[src/rtl/sram_req_ctrl.sv]
// sram_req_ctrl: in-order valid/ready request front-end for a single-port SRAM.
// Commands are buffered, issued one per cycle from the head only, and read
// data returns in request order through a buffered response port. Reads are
// credit-gated so the response FIFO can never overflow.
// Optional feature: define SRAM_REQ_RANGE_CHK_EN to flag addresses >= DEPTH.
module sram_req_ctrl #(
  parameter int ADDR_W     = 4,
  parameter int DATA_W     = 8,
  parameter int DEPTH      = 16,
  parameter int FIFO_DEPTH = 4,
  parameter int RD_LAT     = 1
) (
  input  logic              clk,
  input  logic              rst,
  input  logic              req_valid,
  output logic              req_ready,
  input  logic              req_rw,
  input  logic [ADDR_W-1:0] req_addr,
  input  logic [DATA_W-1:0] req_wdata,
  output logic              resp_valid,
  input  logic              resp_ready,
  output logic [DATA_W-1:0] resp_rdata,
  output logic              resp_err,
  output logic              sram_rw,
  output logic [ADDR_W-1:0] sram_addr,
  output logic [DATA_W-1:0] sram_din,
  input  logic [DATA_W-1:0] sram_dataout,
  output logic              busy
);
  localparam int PW    = $clog2(FIFO_DEPTH);
  localparam int CW    = PW + 1;
  localparam int CMD_W = 1 + ADDR_W + DATA_W;
`ifdef SRAM_REQ_RANGE_CHK_EN
  localparam bit RANGE_CHK = 1'b1;
`else
  localparam bit RANGE_CHK = 1'b0;
`endif

  // ---------------- command FIFO ----------------
  logic [CMD_W-1:0]  cmd_mem [0:FIFO_DEPTH-1];
  logic [PW-1:0]     cmd_wr_ptr_reg, cmd_rd_ptr_reg;
  logic [CW-1:0]     cmd_count_reg, cmd_count_next;
  logic              cmd_full_reg, cmd_empty_reg;
  logic              cmd_push, cmd_pop;
  logic [CMD_W-1:0]  head;
  logic              head_rw;
  logic [ADDR_W-1:0] head_addr;
  logic [DATA_W-1:0] head_wdata;

  // ---------------- issue / read pipe ----------------
  logic [CW:0]       credit_used;
  logic              read_ok, issue, head_oor, pin_update, read_issue;
  logic [RD_LAT:0]   rd_pipe_reg, rd_pipe_next;
  logic [RD_LAT:0]   err_pipe_reg, err_pipe_next;
  logic              rd_exit, exit_err;
  logic [CW-1:0]     rif_reg;

  // ---------------- response FIFO ----------------
  logic [DATA_W:0]   resp_mem [0:FIFO_DEPTH-1];
  logic [PW-1:0]     resp_wr_ptr_reg, resp_rd_ptr_reg;
  logic [CW-1:0]     resp_count_reg, resp_count_next;
  logic              resp_full_reg, resp_empty_reg;
  logic              resp_push, resp_pop;
  logic [DATA_W:0]   resp_head;

  assign req_ready  = !cmd_full_reg;
  assign cmd_push   = req_valid && !cmd_full_reg;
  assign head       = cmd_mem[cmd_rd_ptr_reg];
  assign head_rw    = head[CMD_W-1];
  assign head_addr  = head[ADDR_W+DATA_W-1:DATA_W];
  assign head_wdata = head[DATA_W-1:0];

  // A read may issue only if its response has a guaranteed slot.
  assign credit_used = {1'b0, rif_reg} + {1'b0, resp_count_reg};
  assign read_ok     = credit_used < (CW+1)'(FIFO_DEPTH);
  assign issue       = !cmd_empty_reg && (head_rw || read_ok);
  assign cmd_pop     = issue;
  assign head_oor    = RANGE_CHK && ({1'b0, head_addr} >= (ADDR_W+1)'(DEPTH));
  assign pin_update  = issue && !head_oor;
  assign read_issue  = issue && !head_rw;

  // Stage 0 lines up with the pin register; the tag exits at stage RD_LAT,
  // the cycle in which sram_dataout holds the data for that read.
  assign rd_pipe_next[0]  = read_issue;
  assign err_pipe_next[0] = read_issue && head_oor;
  genvar gi;
  generate
    for (gi = 1; gi <= RD_LAT; gi++) begin : g_rd_pipe
      assign rd_pipe_next[gi]  = rd_pipe_reg[gi-1];
      assign err_pipe_next[gi] = err_pipe_reg[gi-1];
    end
  endgenerate
  assign rd_exit  = rd_pipe_reg[RD_LAT];
  assign exit_err = err_pipe_reg[RD_LAT];

  assign resp_push  = rd_exit;
  assign resp_valid = !resp_empty_reg;
  assign resp_pop   = resp_valid && resp_ready;
  assign resp_head  = resp_mem[resp_rd_ptr_reg];
  assign resp_rdata = resp_valid ? resp_head[DATA_W-1:0] : '0;
  assign resp_err   = resp_valid && resp_head[DATA_W];

  assign busy = !cmd_empty_reg || (rif_reg != '0) || !resp_empty_reg;

  // Next occupancy of both FIFOs; flags are registered from these.
  always_comb begin
    cmd_count_next  = cmd_count_reg + CW'(cmd_push) - CW'(cmd_pop);
    resp_count_next = resp_count_reg + CW'(resp_push) - CW'(resp_pop);
  end

  // Command FIFO storage (not reset; validity comes from the pointers).
  always_ff @(posedge clk) begin
    if (cmd_push) cmd_mem[cmd_wr_ptr_reg] <= {req_rw, req_addr, req_wdata};
  end

  // Response FIFO storage; out-of-range reads return zero data.
  always_ff @(posedge clk) begin
    if (resp_push) resp_mem[resp_wr_ptr_reg] <= {exit_err, exit_err ? '0 : sram_dataout};
  end

  // FIFO pointers, counts and registered full/empty flags.
  always_ff @(posedge clk or posedge rst) begin
    if (rst) begin
      cmd_wr_ptr_reg  <= '0;
      cmd_rd_ptr_reg  <= '0;
      cmd_count_reg   <= '0;
      cmd_full_reg    <= 1'b0;
      cmd_empty_reg   <= 1'b1;
      resp_wr_ptr_reg <= '0;
      resp_rd_ptr_reg <= '0;
      resp_count_reg  <= '0;
      resp_full_reg   <= 1'b0;
      resp_empty_reg  <= 1'b1;
    end else begin
      if (cmd_push)  cmd_wr_ptr_reg  <= cmd_wr_ptr_reg + PW'(1);
      if (cmd_pop)   cmd_rd_ptr_reg  <= cmd_rd_ptr_reg + PW'(1);
      if (resp_push) resp_wr_ptr_reg <= resp_wr_ptr_reg + PW'(1);
      if (resp_pop)  resp_rd_ptr_reg <= resp_rd_ptr_reg + PW'(1);
      cmd_count_reg  <= cmd_count_next;
      cmd_full_reg   <= (cmd_count_next == CW'(FIFO_DEPTH));
      cmd_empty_reg  <= (cmd_count_next == '0);
      resp_count_reg <= resp_count_next;
      resp_full_reg  <= (resp_count_next == CW'(FIFO_DEPTH));
      resp_empty_reg <= (resp_count_next == '0);
    end
  end

  // Registered SRAM pins: rw pulses only on a real write, addr/din hold when idle.
  always_ff @(posedge clk or posedge rst) begin
    if (rst) begin
      sram_rw   <= 1'b0;
      sram_addr <= '0;
      sram_din  <= '0;
    end else begin
      sram_rw <= pin_update && head_rw;
      if (pin_update) begin
        sram_addr <= head_addr;
        sram_din  <= head_wdata;
      end
    end
  end

  // Read-latency tag pipe and in-flight read count.
  always_ff @(posedge clk or posedge rst) begin
    if (rst) begin
      rd_pipe_reg  <= '0;
      err_pipe_reg <= '0;
      rif_reg      <= '0;
    end else begin
      rd_pipe_reg  <= rd_pipe_next;
      err_pipe_reg <= err_pipe_next;
      rif_reg      <= rif_reg + CW'(read_issue) - CW'(rd_exit);
    end
  end

  // The read credit must keep the response FIFO from ever overflowing.
  assert property (@(posedge clk) disable iff (rst) !(resp_push && resp_full_reg))
    else $error("sram_req_ctrl: response FIFO overflow");

endmodule

[config.mk]
export PLATFORM = asap7
export DESIGN_NAME = sram_req_ctrl
export DESIGN_NICKNAME = d
export VERILOG_FILES = /design/src/rtl/sram_req_ctrl.sv
export SDC_FILE = /design/constraint.sdc
export NUM_CORES = 1
export LEC_CHECK = 0
export BUFFER_PORTS_ARGS = -buffer_cell BUFx2_ASAP7_75t_R
export CAP_MARGIN = 5
export CORE_AREA = 1 1 12.6 12.8
export CORNER = BC
export CTS_CLUSTER_SIZE = 12
export DETAILED_ROUTE_END_ITERATION = 8
export DIE_AREA = 0 0 13.6 13.8
export GPL_TIMING_DRIVEN = 0
export PLACE_DENSITY = 0.8
export SLEW_MARGIN = 20
export SYNTH_ARGS = -nofsm -noshare
export SYNTH_HDL_FRONTEND = slang
export SYNTH_SLANG_ARGS = --single-unit
[constraint.sdc]
# times in ps, capacitances in fF
create_clock -name clk -period 358 [get_ports clk]
set_clock_uncertainty 15 [all_clocks]
set_input_delay 35.8 -clock clk [delete_from_list [all_inputs] [get_ports clk]]
set_output_delay 35.8 -clock clk [all_outputs]
set_load 5 [all_outputs]
Yosys cells after proc, flatten, opt, wreduce, memory -nomap -nowiden

Memories as Yosys holds them, arrays and structs flattened.
Cells that the tools add are included.

Input port bits: 25
Memory bits (writable): 84
Register bits after elaboration: 35
Memories kept: 2
Output and inout bits: 25

Multiplexer cells: 5
$lt $le $gt $ge: 1
$add $sub $neg: 11
Reduce and logical (&&, ||, !) cells: 16
Equal/unequal tests: 1

Memory list:

| memory   | words | width | rd ports | clocked after memory_dff | wr ports | RTL line | RTL |
|---|---|---|---|---|---|---|---|
| cmd_mem  | 4     | 13    | 1        | 0                        | 1        | 40       | `logic [CMD_W-1:0] cmd_mem [0:FIFO_DEPTH-1];` |
| resp_mem | 4     | 8     | 1        | 0                        | 1        | 59       | `logic [DATA_W:0] resp_mem [0:FIFO_DEPTH-1];` |

Operator list:

| kind                                                                          | count |
|---|---|
| 3-bit by 1-bit adder with 3-bit output                                        | 3 |
| 3-bit by 1-bit subtractor with 3-bit output                                   | 3 |
| 2-bit by 1-bit adder with 2-bit output (second input constant)                | 4 |
| 8-bit two-way mux                                                             | 1 |
| 3-bit zero test                                                               | 2 |
| 1-bit logical AND                                                             | 5 |
| 3-bit by 3-bit adder with 4-bit output                                        | 1 |
| 1-bit zero test                                                               | 4 |
| 4-bit by 3-bit less-than comparator with 1-bit output (second input constant) | 1 |
| 1-bit two-way mux                                                             | 4 |
| 3-bit equality test (second input constant)                                   | 1 |
| 1-bit logical OR                                                              | 3 |
| 3-bit nonzero test                                                            | 1 |
| 1-bit logical AND (second input constant)                                     | 1 |

Logic depth before layout (Yosys ltp)

Gate-level depths: netlist of run 1.

Depth in word-level cells: 7
Depth in mapped cells: 12
Depth with buffers taken out: 10

Least setup slack after synthesis of run 1

Ideal clock, no wire load.

Path kind: reg-to-reg
From: register resp_count_reg[1]
To: register cmd_empty_reg
Stages on the path, launching flop included: 12
Arrival time: 282.5 ps
Setup time: 14.8 ps
Path slack: 45.6 ps
Cells stage by stage: DFFASRHQNx1 > OR3x1 > OA211x2 > AO221x1 > BUFx6f > XOR2x2 > OR2x2 > FAx1 > XOR2x2 > XNOR2x2 > INVx1 > AND3x1

Word-level cells in the longest chain between the ends: 6

RTL lines:

| element                                               | RTL line | RTL |
|---|---|---|
| start, declared                                       | 61       | `logic [CW-1:0] resp_count_reg, resp_count_next;` |
| start signal, assigned                                | 142      | `resp_count_reg <= resp_count_next;` |
| 3-bit by 3-bit adder with 4-bit output                | 74       | `assign credit_used = {1'b0, rif_reg} + {1'b0, resp_count_reg};` |
| 4-bit by 3-bit less-than comparator with 1-bit output | 75       | `assign read_ok = credit_used < (CW+1)'(FIFO_DEPTH);` |
| 1-bit logical OR                                      | 76       | `assign issue = !cmd_empty_reg && (head_rw \|\| read_ok);` |
| 1-bit logical AND                                     | 76       |  |
| 3-bit by 1-bit subtractor with 3-bit output           | 107      | `cmd_count_next = cmd_count_reg + CW'(cmd_push) - CW'(cmd_pop);` |
| via cmd_count_next[2]                                 | 42       | `logic [CW-1:0] cmd_count_reg, cmd_count_next;` |
| 3-bit zero test                                       | 141      | `cmd_empty_reg <= (cmd_count_next == '0);` |
| end signal, assigned                                  | 141      |  |
| end, declared                                         | 43       | `logic cmd_full_reg, cmd_empty_reg;` |

The timed path passes the listed nets, and every way through them passes these cells.
A chain may end at the register's enable or synchronous reset.

Final worst setup path of run 1

Ends and elaborated chain as after synthesis.

==> reports/results.txt, run 1 <==
status: finished clean
Worst EP required: 390 ps
num ports: 50
GRT busiest layer: M3
post-synthesis compound-gate area fraction: 20.13%
most frequent cells in the layout: BUFx2, NOR2x1, DFFHQNx1
worst-path cell chain: OR3x1 -> OA211x2 -> AO221x1 -> BUFx6f -> XOR2x2 -> OR2x2 -> FAx1 -> XOR2x2 -> XNOR2x2 -> INVx1 -> AND3x1
adder-cell area share of the yosys netlist: 0.7815%
MaxCap Viol Count: 0
fillers: 643
max reg flops: 52
worst reg2reg path endpoint: cmd_empty_reg
Post-layout nets: 759
Setup crit start kind: register
most used cell, CP: XOR2x2
TNS Setup: 0 ps
DR DRC count: 0
Ys Warns: 1
DP HPWL: 1.003 mm
Simple-Gate Fraction of Synth Area: 19.30%
Port Buffers: 48
dpl ws: 30.64 ps
Clock transition at path regs: 12 ps
M2 Use GR: 21.43%
n_diodes: 0
vias per cell: 6.494
Peak Freq: 2988 MHz
H-tree depth: 4
post-synthesis instance area: 78.35 µm²
core area: 134.2 µm²
Clock Root Buffer: BUFx4
Max FO, Critical Path: 10
Initial DRC Count: 79
M3 GRT Util: 22.79%
CP peak stage delay: 55 ps
xor/xnor cell area share of the yosys netlist: 3.945%
die area: 187.7 µm²
Cell Pwr Density: 35860 nW/µm²
post-layout min period: 334.7 ps
vias: 5390
Worst Tran Pin Value: 232.0 ps
worst reg2reg path depth: 11
Data arrival, critical path: 366 ps
final worst path period share: 93.48%
critical setup path kind: reg2reg
Sequential Area: 37.76 µm²
HP Class: in2reg
CTS tree: done
Worst path slowest cell: DFFASRHQNx1
post-route antenna net violation count: 0
most common cell after layout, fill and taps aside: BUFx2
Final Non-Filler Cells: 830
Biggest register: cmd_mem
sequential fraction of the synthesis area: 48.20%
Std-Cell Rows: 43
ys flop type: DFFHQNx1
critical path depth: 11
Synth top area share: 31.26%
flops & latches, synth: 119
remaining global-route overflow: 0
CP Capture Type: register
area occupied by multi-input gates: 34.60 µm²
largest family of logic cells by synthesized area: compound AO/OA/AOI/OAI gates
CP top delay family: XOR/XNOR gates
reg2reg start: resp_count_reg[1]
syn avg cell area: 0.1387 µm²
final setup fails: 0
DR WL/cell: 1.841 µm
global-route wire length before repair: 2.455 mm
vias in the first global route: 5226
Fin. Hold Viols: 0
M4 Resource Use GR: 3.408%
share of layout cells above drive strength 1: 37.77%
total track usage: 10.39%
DR pass1 iterations: 4
P&R area growth vs syn: 23.07%
Async S/R FF share, synth: 29.41%
power consumption: 0.003458 W
gpl congestion: 0.5192
CP Buf/Inv Count: 2
largest net degree at the start of global routing: 36
Placed Cells: 733
die height: 13.80 µm
Initial Utilization: 58.40%
fin. max-slew vios: 0
Worst Setup SP: resp_count_reg[1]
top post-synthesis cells by area: DFFHQNx1, DFFASRHQNx1, NOR2x1, AO21x1, NAND2x1
Cells after Synth: 565
number of buffers created by CTS: 17
DRT Wirelength: 1.528 mm
Max-slew headroom: 27.49%
RSZ-0062 raised after global routing: false
Final WS setup: 23.35 ps
Max VDD drop: 10.64 mV
clk sinks: 119
Lkg Pwr: 54.63 nW
flop2flop setup slack: 23 ps
Yosys cell types: 31
Die Width: 13.60 µm
cell taking the most area after synthesis: DFFHQNx1
worst skew pair latency: 62 ps
worst-case clock buffer depth: 2
largest registers: cmd_mem x52, resp_mem x32, sram_din x8
Setup crit end: cmd_empty_reg
## stage by stage
stage | area [µm²] | util, % | hold slack (ps)
finish | 96.43 | 71.88 | 1.465
global route | 96.43 | 71.88 | 0.1017
CTS | 95.70 | 71.33 | 0.04256
detailed placement | 85.85 | 63.99 | 17.89
global placement | 85.85 | 63.99 | 16.30
floorplan | 79.84 | - | 15.83
## repair_timing
| item | in CTS | in global routing |
|---|---|---|
| setup buffers | 0 | 0 |
| hold buffers | 55 | 10 |
| hold endpoints to repair | 86 | 27 |
| gates resized for setup | 0 | 0 |
## power by group
part / internal (W) / switching, W
clock: 0.000407 / 0.000239
combinational: 0.000866 / 0.000781
sequential: 0.000963 / 0.000204
total: 0.00224 / 0.00122
## per-layer routing
| metal | vias up | routed length [µm] |
|---|---|---|
| M2 | 2944 | 530 |
| M4 | 41 | 135 |
| M3 | 286 | 827 |
| M1 | 2119 | - |
| M5 | 0 | 36 |
| M7 | - | 0 |
| M6 | 0 | 0 |
## worst reg2reg max path, stage by stage, from the launching register on
cell and delay, ps:
DFFASRHQNx1 55, OR3x1 27, OA211x2 31, AO221x1 29, BUFx6f 21, XOR2x2 25
OR2x2 17, FAx1 18, XOR2x2 30, XNOR2x2 27, INVx1 7, AND3x1 18
## worst min-delay path by stage
stage,startpoint,to,slack (ps),cells after the start
2_1_floorplan,rd_pipe_reg[0],rd_pipe_reg[1],16,1
3_3_place_gp,rd_pipe_reg[0],rd_pipe_reg[1],16,1
3_5_place_dp,rd_pipe_reg[0],rd_pipe_reg[1],18,1
4_1_cts,req_rw,cmd_mem[2][12],0.04,4
5_1_grt,sram_dataout[2],resp_mem[0][2],0.1,4
6_report,sram_dataout[6],resp_mem[1][6],1,4
## cell usage after synthesis, types with 2 or more instances
cell	count
AND4x1	4
INVx1	60
OR4x1	2
XOR2x2	5
OR3x1	2
XNOR2x2	11
AO221x2	9
DFFASRHQNx1	35
AO21x1	78
OA21x2	20
XNOR2x1	3
NAND2x1	40
AO221x1	3
AOI21x1	12
OA211x2	29
OR2x2	2
BUFx12f	2
NOR2x1	92
BUFx2	33
DFFHQNx1	84
FAx1	3
AND3x1	6
AND2x2	22
## final cells by class
type                       count  share of cell area (%)
sequential                   119                   39.16
multi-input combinational    346                   35.88
timing repair buffer         113                   8.542
clock buffer                  23                   5.125
buffer                        38                   3.402
inverter                      60                   2.722
tap                           86                   2.601
tie                           36                   1.633
clock inverter                 9                  0.9374
## cells by family (layout without fill, tap and decap cells)
kind of cell,count (synthesis),after routing
and+or+nand+nor,171,171
AOI/OAI and AO/OA,153,153
DFF,119,119
buffers and inverters,98,243
xor gates and xnor gates,19,19
adders and majority gates,3,3
other,2,36
No activity file was read; power rests on OpenSTA's default activity.
==> run 2, diff against run 1 <==
--- a/config.mk
+++ b/config.mk
@@ -5,13 +5,13 @@
 export SDC_FILE = /design/constraint.sdc
 export NUM_CORES = 1
 export LEC_CHECK = 0
-export BUFFER_PORTS_ARGS = -buffer_cell BUFx2_ASAP7_75t_R
 export CAP_MARGIN = 5
-export CORE_AREA = 1 1 12.6 12.8
+export CORE_AREA = 1 1 12.3 12.5
 export CORNER = BC
 export CTS_CLUSTER_SIZE = 12
 export DETAILED_ROUTE_END_ITERATION = 8
-export DIE_AREA = 0 0 13.6 13.8
+export DIE_AREA = 0 0 13.3 13.5
+export DONT_BUFFER_PORTS = 1
 export GPL_TIMING_DRIVEN = 0
 export PLACE_DENSITY = 0.8
 export SLEW_MARGIN = 20
==> run 2 against run 1 <==
Net effect:
- power grew 1.5%
- sequential power is essentially flat
- clock power grew 6.7%
- fmax grew 1.6%
- highest routed layer unchanged
- clock-buffer cell count grew 2
- hold slack gained 2.6 ps
- critical endpoint unchanged
- global-route usage grew 0.71 points
==> reports/results.txt, run 2 (synthesis gave the netlist of run 1 again) <==
status: finished clean
M2 Wirelength: 520 µm
Biggest register: cmd_mem
num ports: 50
flop2flop setup slack: 29 ps
M4 wire length: 140 µm
Worst EP required: 389 ps
core area: 127.4 µm²
DR WL/cell: 1.837 µm
Std-Cell Rows: 42
Data arrival, critical path: 360 ps
HP Class: in2reg
die height: 13.50 µm
H-tree depth: 4
CTS tree: done
CP Capture Type: register
vias in the first global route: 5309
Max FO, Critical Path: 10
worst skew pair latency: 62 ps
post-route antenna net violation count: 0
Setup crit end: cmd_empty_reg
Setup crit start kind: register
vias per cell: 6.531
critical setup path kind: reg2reg
Lkg Pwr: 55.34 nW
M3 Routed Length: 840 µm
largest net degree at the start of global routing: 36
Initial Utilization: 61.52%
remaining global-route overflow: 0
DR DRC count: 0
number of buffers created by CTS: 17
RSZ-0062 raised after global routing: false
Peak Freq: 3036 MHz
DP HPWL: 965 µm
DRT Wirelength: 1.536 mm
Worst Setup SP: resp_count_reg[1]
Clock Root Buffer: BUFx4
TNS Setup: 0 ps
most common cell after layout, fill and taps aside: BUFx2
most frequent cells in the layout: BUFx2, NOR2x1, DFFHQNx1
n_diodes: 0
DR pass1 iterations: 4
power consumption: 0.003510 W
global-route wire length before repair: 2.510 mm
worst reg2reg path depth: 11
share of layout cells above drive strength 1: 38.43%
worst reg2reg path endpoint: cmd_empty_reg
Port Buffers: 0
gpl congestion: 0.5437
Worst Tran Pin Value: 227.2 ps
Die Width: 13.30 µm
clk sinks: 119
Cell Pwr Density: 36040 nW/µm²
Post-layout nets: 767
Clock transition at path regs: 11 ps
max reg flops: 52
worst-case clock buffer depth: 2
final setup fails: 0
fin. max-slew vios: 0
post-layout min period: 329.4 ps
die area: 179.6 µm²
P&R area growth vs syn: 24.28%
Fin. Hold Viols: 0
final worst path period share: 92.00%
Max-slew headroom: 29.00%
total track usage: 11.10%
Max VDD drop: 24.42 mV
largest registers: cmd_mem x52, resp_mem x32, sram_din x8
MaxCap Viol Count: 0
Initial DRC Count: 76
reg2reg start: resp_count_reg[1]
vias: 5460
==> run 2: cell count changes in the layout (fill, tap and decap cells not counted), sizes merged <==
cell  before  now
BUF      174  184
INV       69   67
==> run 2: cell type report <==
type	instances	area (µm²)
inverter	60	2.624
fill	571	29.99
sequential	119	37.76
clock inverter	7	0.5395
multi-input combinational	346	34.60
buffer	38	3.281
timing repair buffer	121	8.821
tap	84	2.449
tie	36	1.575
clock buffer	25	5.730
==> run 2: worst min path at each step <==
stage	start	endpoint	slack [ps]	cells after the start
6_report	req_wdata[6]	cmd_mem[3][6]	4	4
5_1_grt	req_wdata[6]	cmd_mem[3][6]	0.5	4
4_1_cts	sram_dataout[5]	resp_mem[0][5]	0.3	4
3_5_place_dp	rd_pipe_reg[0]	rd_pipe_reg[1]	17	1
3_3_place_gp	rd_pipe_reg[0]	rd_pipe_reg[1]	16	1
2_1_floorplan	rd_pipe_reg[0]	rd_pipe_reg[1]	16	1
==> run 2: metal layers <==
layer	GRT usage, %	vias up	part of all wire (%)
M7	0	-	0
M3	25.25	333	55
M4	3.508	46	9.1
M6	0	0	0
M1	-	2135	-
M2	21.94	2946	34
M5	3.112	0	2.3
==> run 2: per-stage QoR <==
stage               hold WS (ps)  util, %  setup slack [ps]  instance area (µm²)  std cells
finish                     4.105    76.45             28.64                97.38        836
global route              0.5000    76.45             20.66                97.38        836
CTS                       0.2912    76.34             27.94                97.23        834
detailed placement         16.87    64.61             32.50                82.29        683
global placement           16.26    64.61             34.17                82.29        683
floorplan                  15.83        -             45.61                79.84        599
==> run 2: power breakdown <==
part           switching [W]  total (W)  internal [W]
registers           0.000208    0.00117      0.000963
clock network       0.000223   0.000689      0.000466
logic               0.000779    0.00165      0.000871
==> run 2: critical path, cell delays in order, from the launching register on <==
cell	delay, ps
DFFASRHQNx1	55
OR3x1	25
OA211x2	30
AO221x1	29
BUFx6f	21
XOR2x2	22
OR2x2	17
FAx1	17
XOR2x2	30
XNOR2x2	27
INVx1	7
AND3x1	17
==> run 2: what timing repair did <==
item	in CTS	in global routing
endpoints found under the hold margin	91	4
gates resized for setup	0	0
hold buffers	119	2
setup buffers	0	0
==> run 3, diff against run 2 <==
--- a/config.mk
+++ b/config.mk
@@ -5,6 +5,7 @@
 export SDC_FILE = /design/constraint.sdc
 export NUM_CORES = 1
 export LEC_CHECK = 0
+export ABC_CLOCK_PERIOD_IN_PS = 358
 export CAP_MARGIN = 5
 export CORE_AREA = 1 1 12.3 12.5
 export CORNER = BC
@@ -12,7 +13,6 @@
 export DETAILED_ROUTE_END_ITERATION = 8
 export DIE_AREA = 0 0 13.3 13.5
 export DONT_BUFFER_PORTS = 1
-export GPL_TIMING_DRIVEN = 0
 export PLACE_DENSITY = 0.8
 export SLEW_MARGIN = 20
 export SYNTH_ARGS = -nofsm -noshare
==> constraint.sdc (replaced) <==
# times in ps, capacitances in fF
create_clock -name clk -period 358 [get_ports clk]
set_clock_uncertainty 15 [all_clocks]
set_input_delay 71.6 -clock clk [delete_from_list [all_inputs] [get_ports clk]]
set_output_delay 71.6 -clock clk [all_outputs]
set_load 5 [all_outputs]
==> run 3 against run 2 <==
Net effect:
- via count decreased by 13%
- fmax increased by 7.9%
- first-iteration DRC count increased by 14%
- cell count decreased by 15%
- clock-buffer cell count increased by 4
- design area decreased by 10%
- setup slack improved by 24 ps
- sequential share of layout area increased by 4.4 points
- combinational power decreased by 14%
- highest routed layer unchanged
==> reports/results.txt, run 3 (synthesis gave the netlist of run 1 again) <==
Sw Ratio: 34.31%
CTS resizes: 0
Lkg Pwr: 48.67 nW
most common cell after layout, fill and taps aside: NOR2x1
vias: 4734
largest registers: cmd_mem x52, resp_mem x32, sram_din x8
CTS tree: done
total track usage: 8.942%
M2 Wirelength: 465 µm
hold_buf cts: 21
max reg flops: 52
Fin. Hold Viols: 0
num ports: 50
DR pass1 iterations: 4
Setup crit start kind: register
Biggest register: cmd_mem
core area: 127.4 µm²
Port Buffers: 0
global-route wire length before repair: 2.072 mm
largest net degree at the start of global routing: 35
worst-case clock buffer depth: 2
clk sinks: 119
Initial Utilization: 61.52%
Worst EP required: 389 ps
part of the power in the clock network: 19.9%
die area: 179.6 µm²
CP Capture Type: register
Peak Freq: 3275 MHz
Worst Tran Pin Value: 179.1 ps
Clock Root Buffer: BUFx4
number of buffers created by CTS: 17
worst reg2reg path depth: 10
TNS Setup: 0 ps
DR DRC count: 0
share of layout cells above drive strength 1: 25.92%
status: finished clean
HP Class: in2reg
flop2flop setup slack: 53 ps
gpl congestion: 0.5279
part of the power in registers: 36.2%
post-layout min period: 305.3 ps
placed cell area: 79.97 µm²
n_diodes: 0
critical setup path kind: reg2reg
fin. max-slew vios: 0
RSZ-0062 raised after global routing: false
combinational power share: 43.8%
M4 wire length: 102 µm
Die Width: 13.30 µm
MaxCap Viol Count: 0
Int Pwr: 0.002131 W
Max VDD drop: 18.95 mV
most frequent cells in the layout: NOR2x1, DFFHQNx1, AO21x1
Max FO, Critical Path: 4
Cell Pwr Density: 37110 nW/µm²
Setup Buffers After CTS: 0
switching power: 0.001113 W
DR WL/cell: 1.746 µm
final setup fails: 0
Post-layout nets: 640
P&R area growth vs syn: 11.57%
vias in the first global route: 4527
hold path depth: 2
worst skew pair latency: 61 ps
DP HPWL: 856.3 µm
post-route antenna net violation count: 0
final worst path period share: 85.28%
die height: 13.50 µm
Max-slew headroom: 44.05%
Std-Cell Rows: 42
Clock transition at path regs: 10 ps
DRT Wirelength: 1.238 mm
H-tree depth: 4
design area: 87.42 µm²
Data arrival, critical path: 337 ps
remaining global-route overflow: 0
M3 Routed Length: 636 µm
vias per cell: 6.677
Initial DRC Count: 87
[run 3: per-stage QoR]
| stage | setup WS [ps] | total power [W] | hold slack [ps] | util (%) | std cells |
|---|---|---|---|---|---|
| finish | 52.69 | 0.003244 | 12.44 | 68.64 | 709 |
| global route | 45.62 | 0.003346 | 9.142 | 68.64 | 709 |
| CTS | 52.29 | 0.003253 | 10.37 | 68.64 | 709 |
| detailed placement | 54.36 | 0.002599 | 16.87 | 62.79 | 656 |
| global placement | 59.45 | 0.002570 | 16.53 | 62.79 | 656 |
| floorplan | 45.61 | 0.002561 | 15.83 | - | 599 |
[run 3: path summary, 6_finish.rpt]
check	startpoint	end
worst min register to register	rd_pipe_reg[0]	rd_pipe_reg[1]
worst max register to register	resp_count_reg[1]	cmd_empty_reg
worst min-delay path	sram_dataout[6]	resp_mem[1][6]
min in group asynchronous	rst	resp_count_reg[2]
max in group asynchronous	rst	sram_din[7]
worst max-delay path	resp_count_reg[1]	cmd_empty_reg
[run 3: final cells by class]
cell class,instances,area [µm²]
clock buffer,29,5.701
clock inverter,3,0.2187
fill,615,39.95
inverter,60,2.624
multi-input combinational,346,34.60
sequential,119,37.76
tap,84,2.449
tie,36,1.575
timing repair buffer,32,2.493
[run 3: power groups by stage]
stage                     clock network, W  logic [W]  registers [W]
after detailed placement                 0    0.00141        0.00119
after CTS                         0.000652    0.00142        0.00118
after global routing              0.000669    0.00148        0.00119
after global placement                   0    0.00139        0.00118
after floorplan                          0    0.00140        0.00116
final                             0.000647    0.00142        0.00118
[run 3: routing by layer]
layer	share of wire, %	track usage [%]
M2	38	18.91
M3	51	18.68
M4	8.2	3.199
M5	2.6	2.996
M6	0	0
M7	0	0
[run 3: worst max-delay path, cell delays in order (launching register included)]
cell and delay [ps]:
DFFASRHQNx1 54, OR3x1 25, OA211x2 30, AO221x1 29, XOR2x2 22, OR2x2 18, FAx1 18, XOR2x2 30
XNOR2x2 27, INVx1 7, AND3x1 17
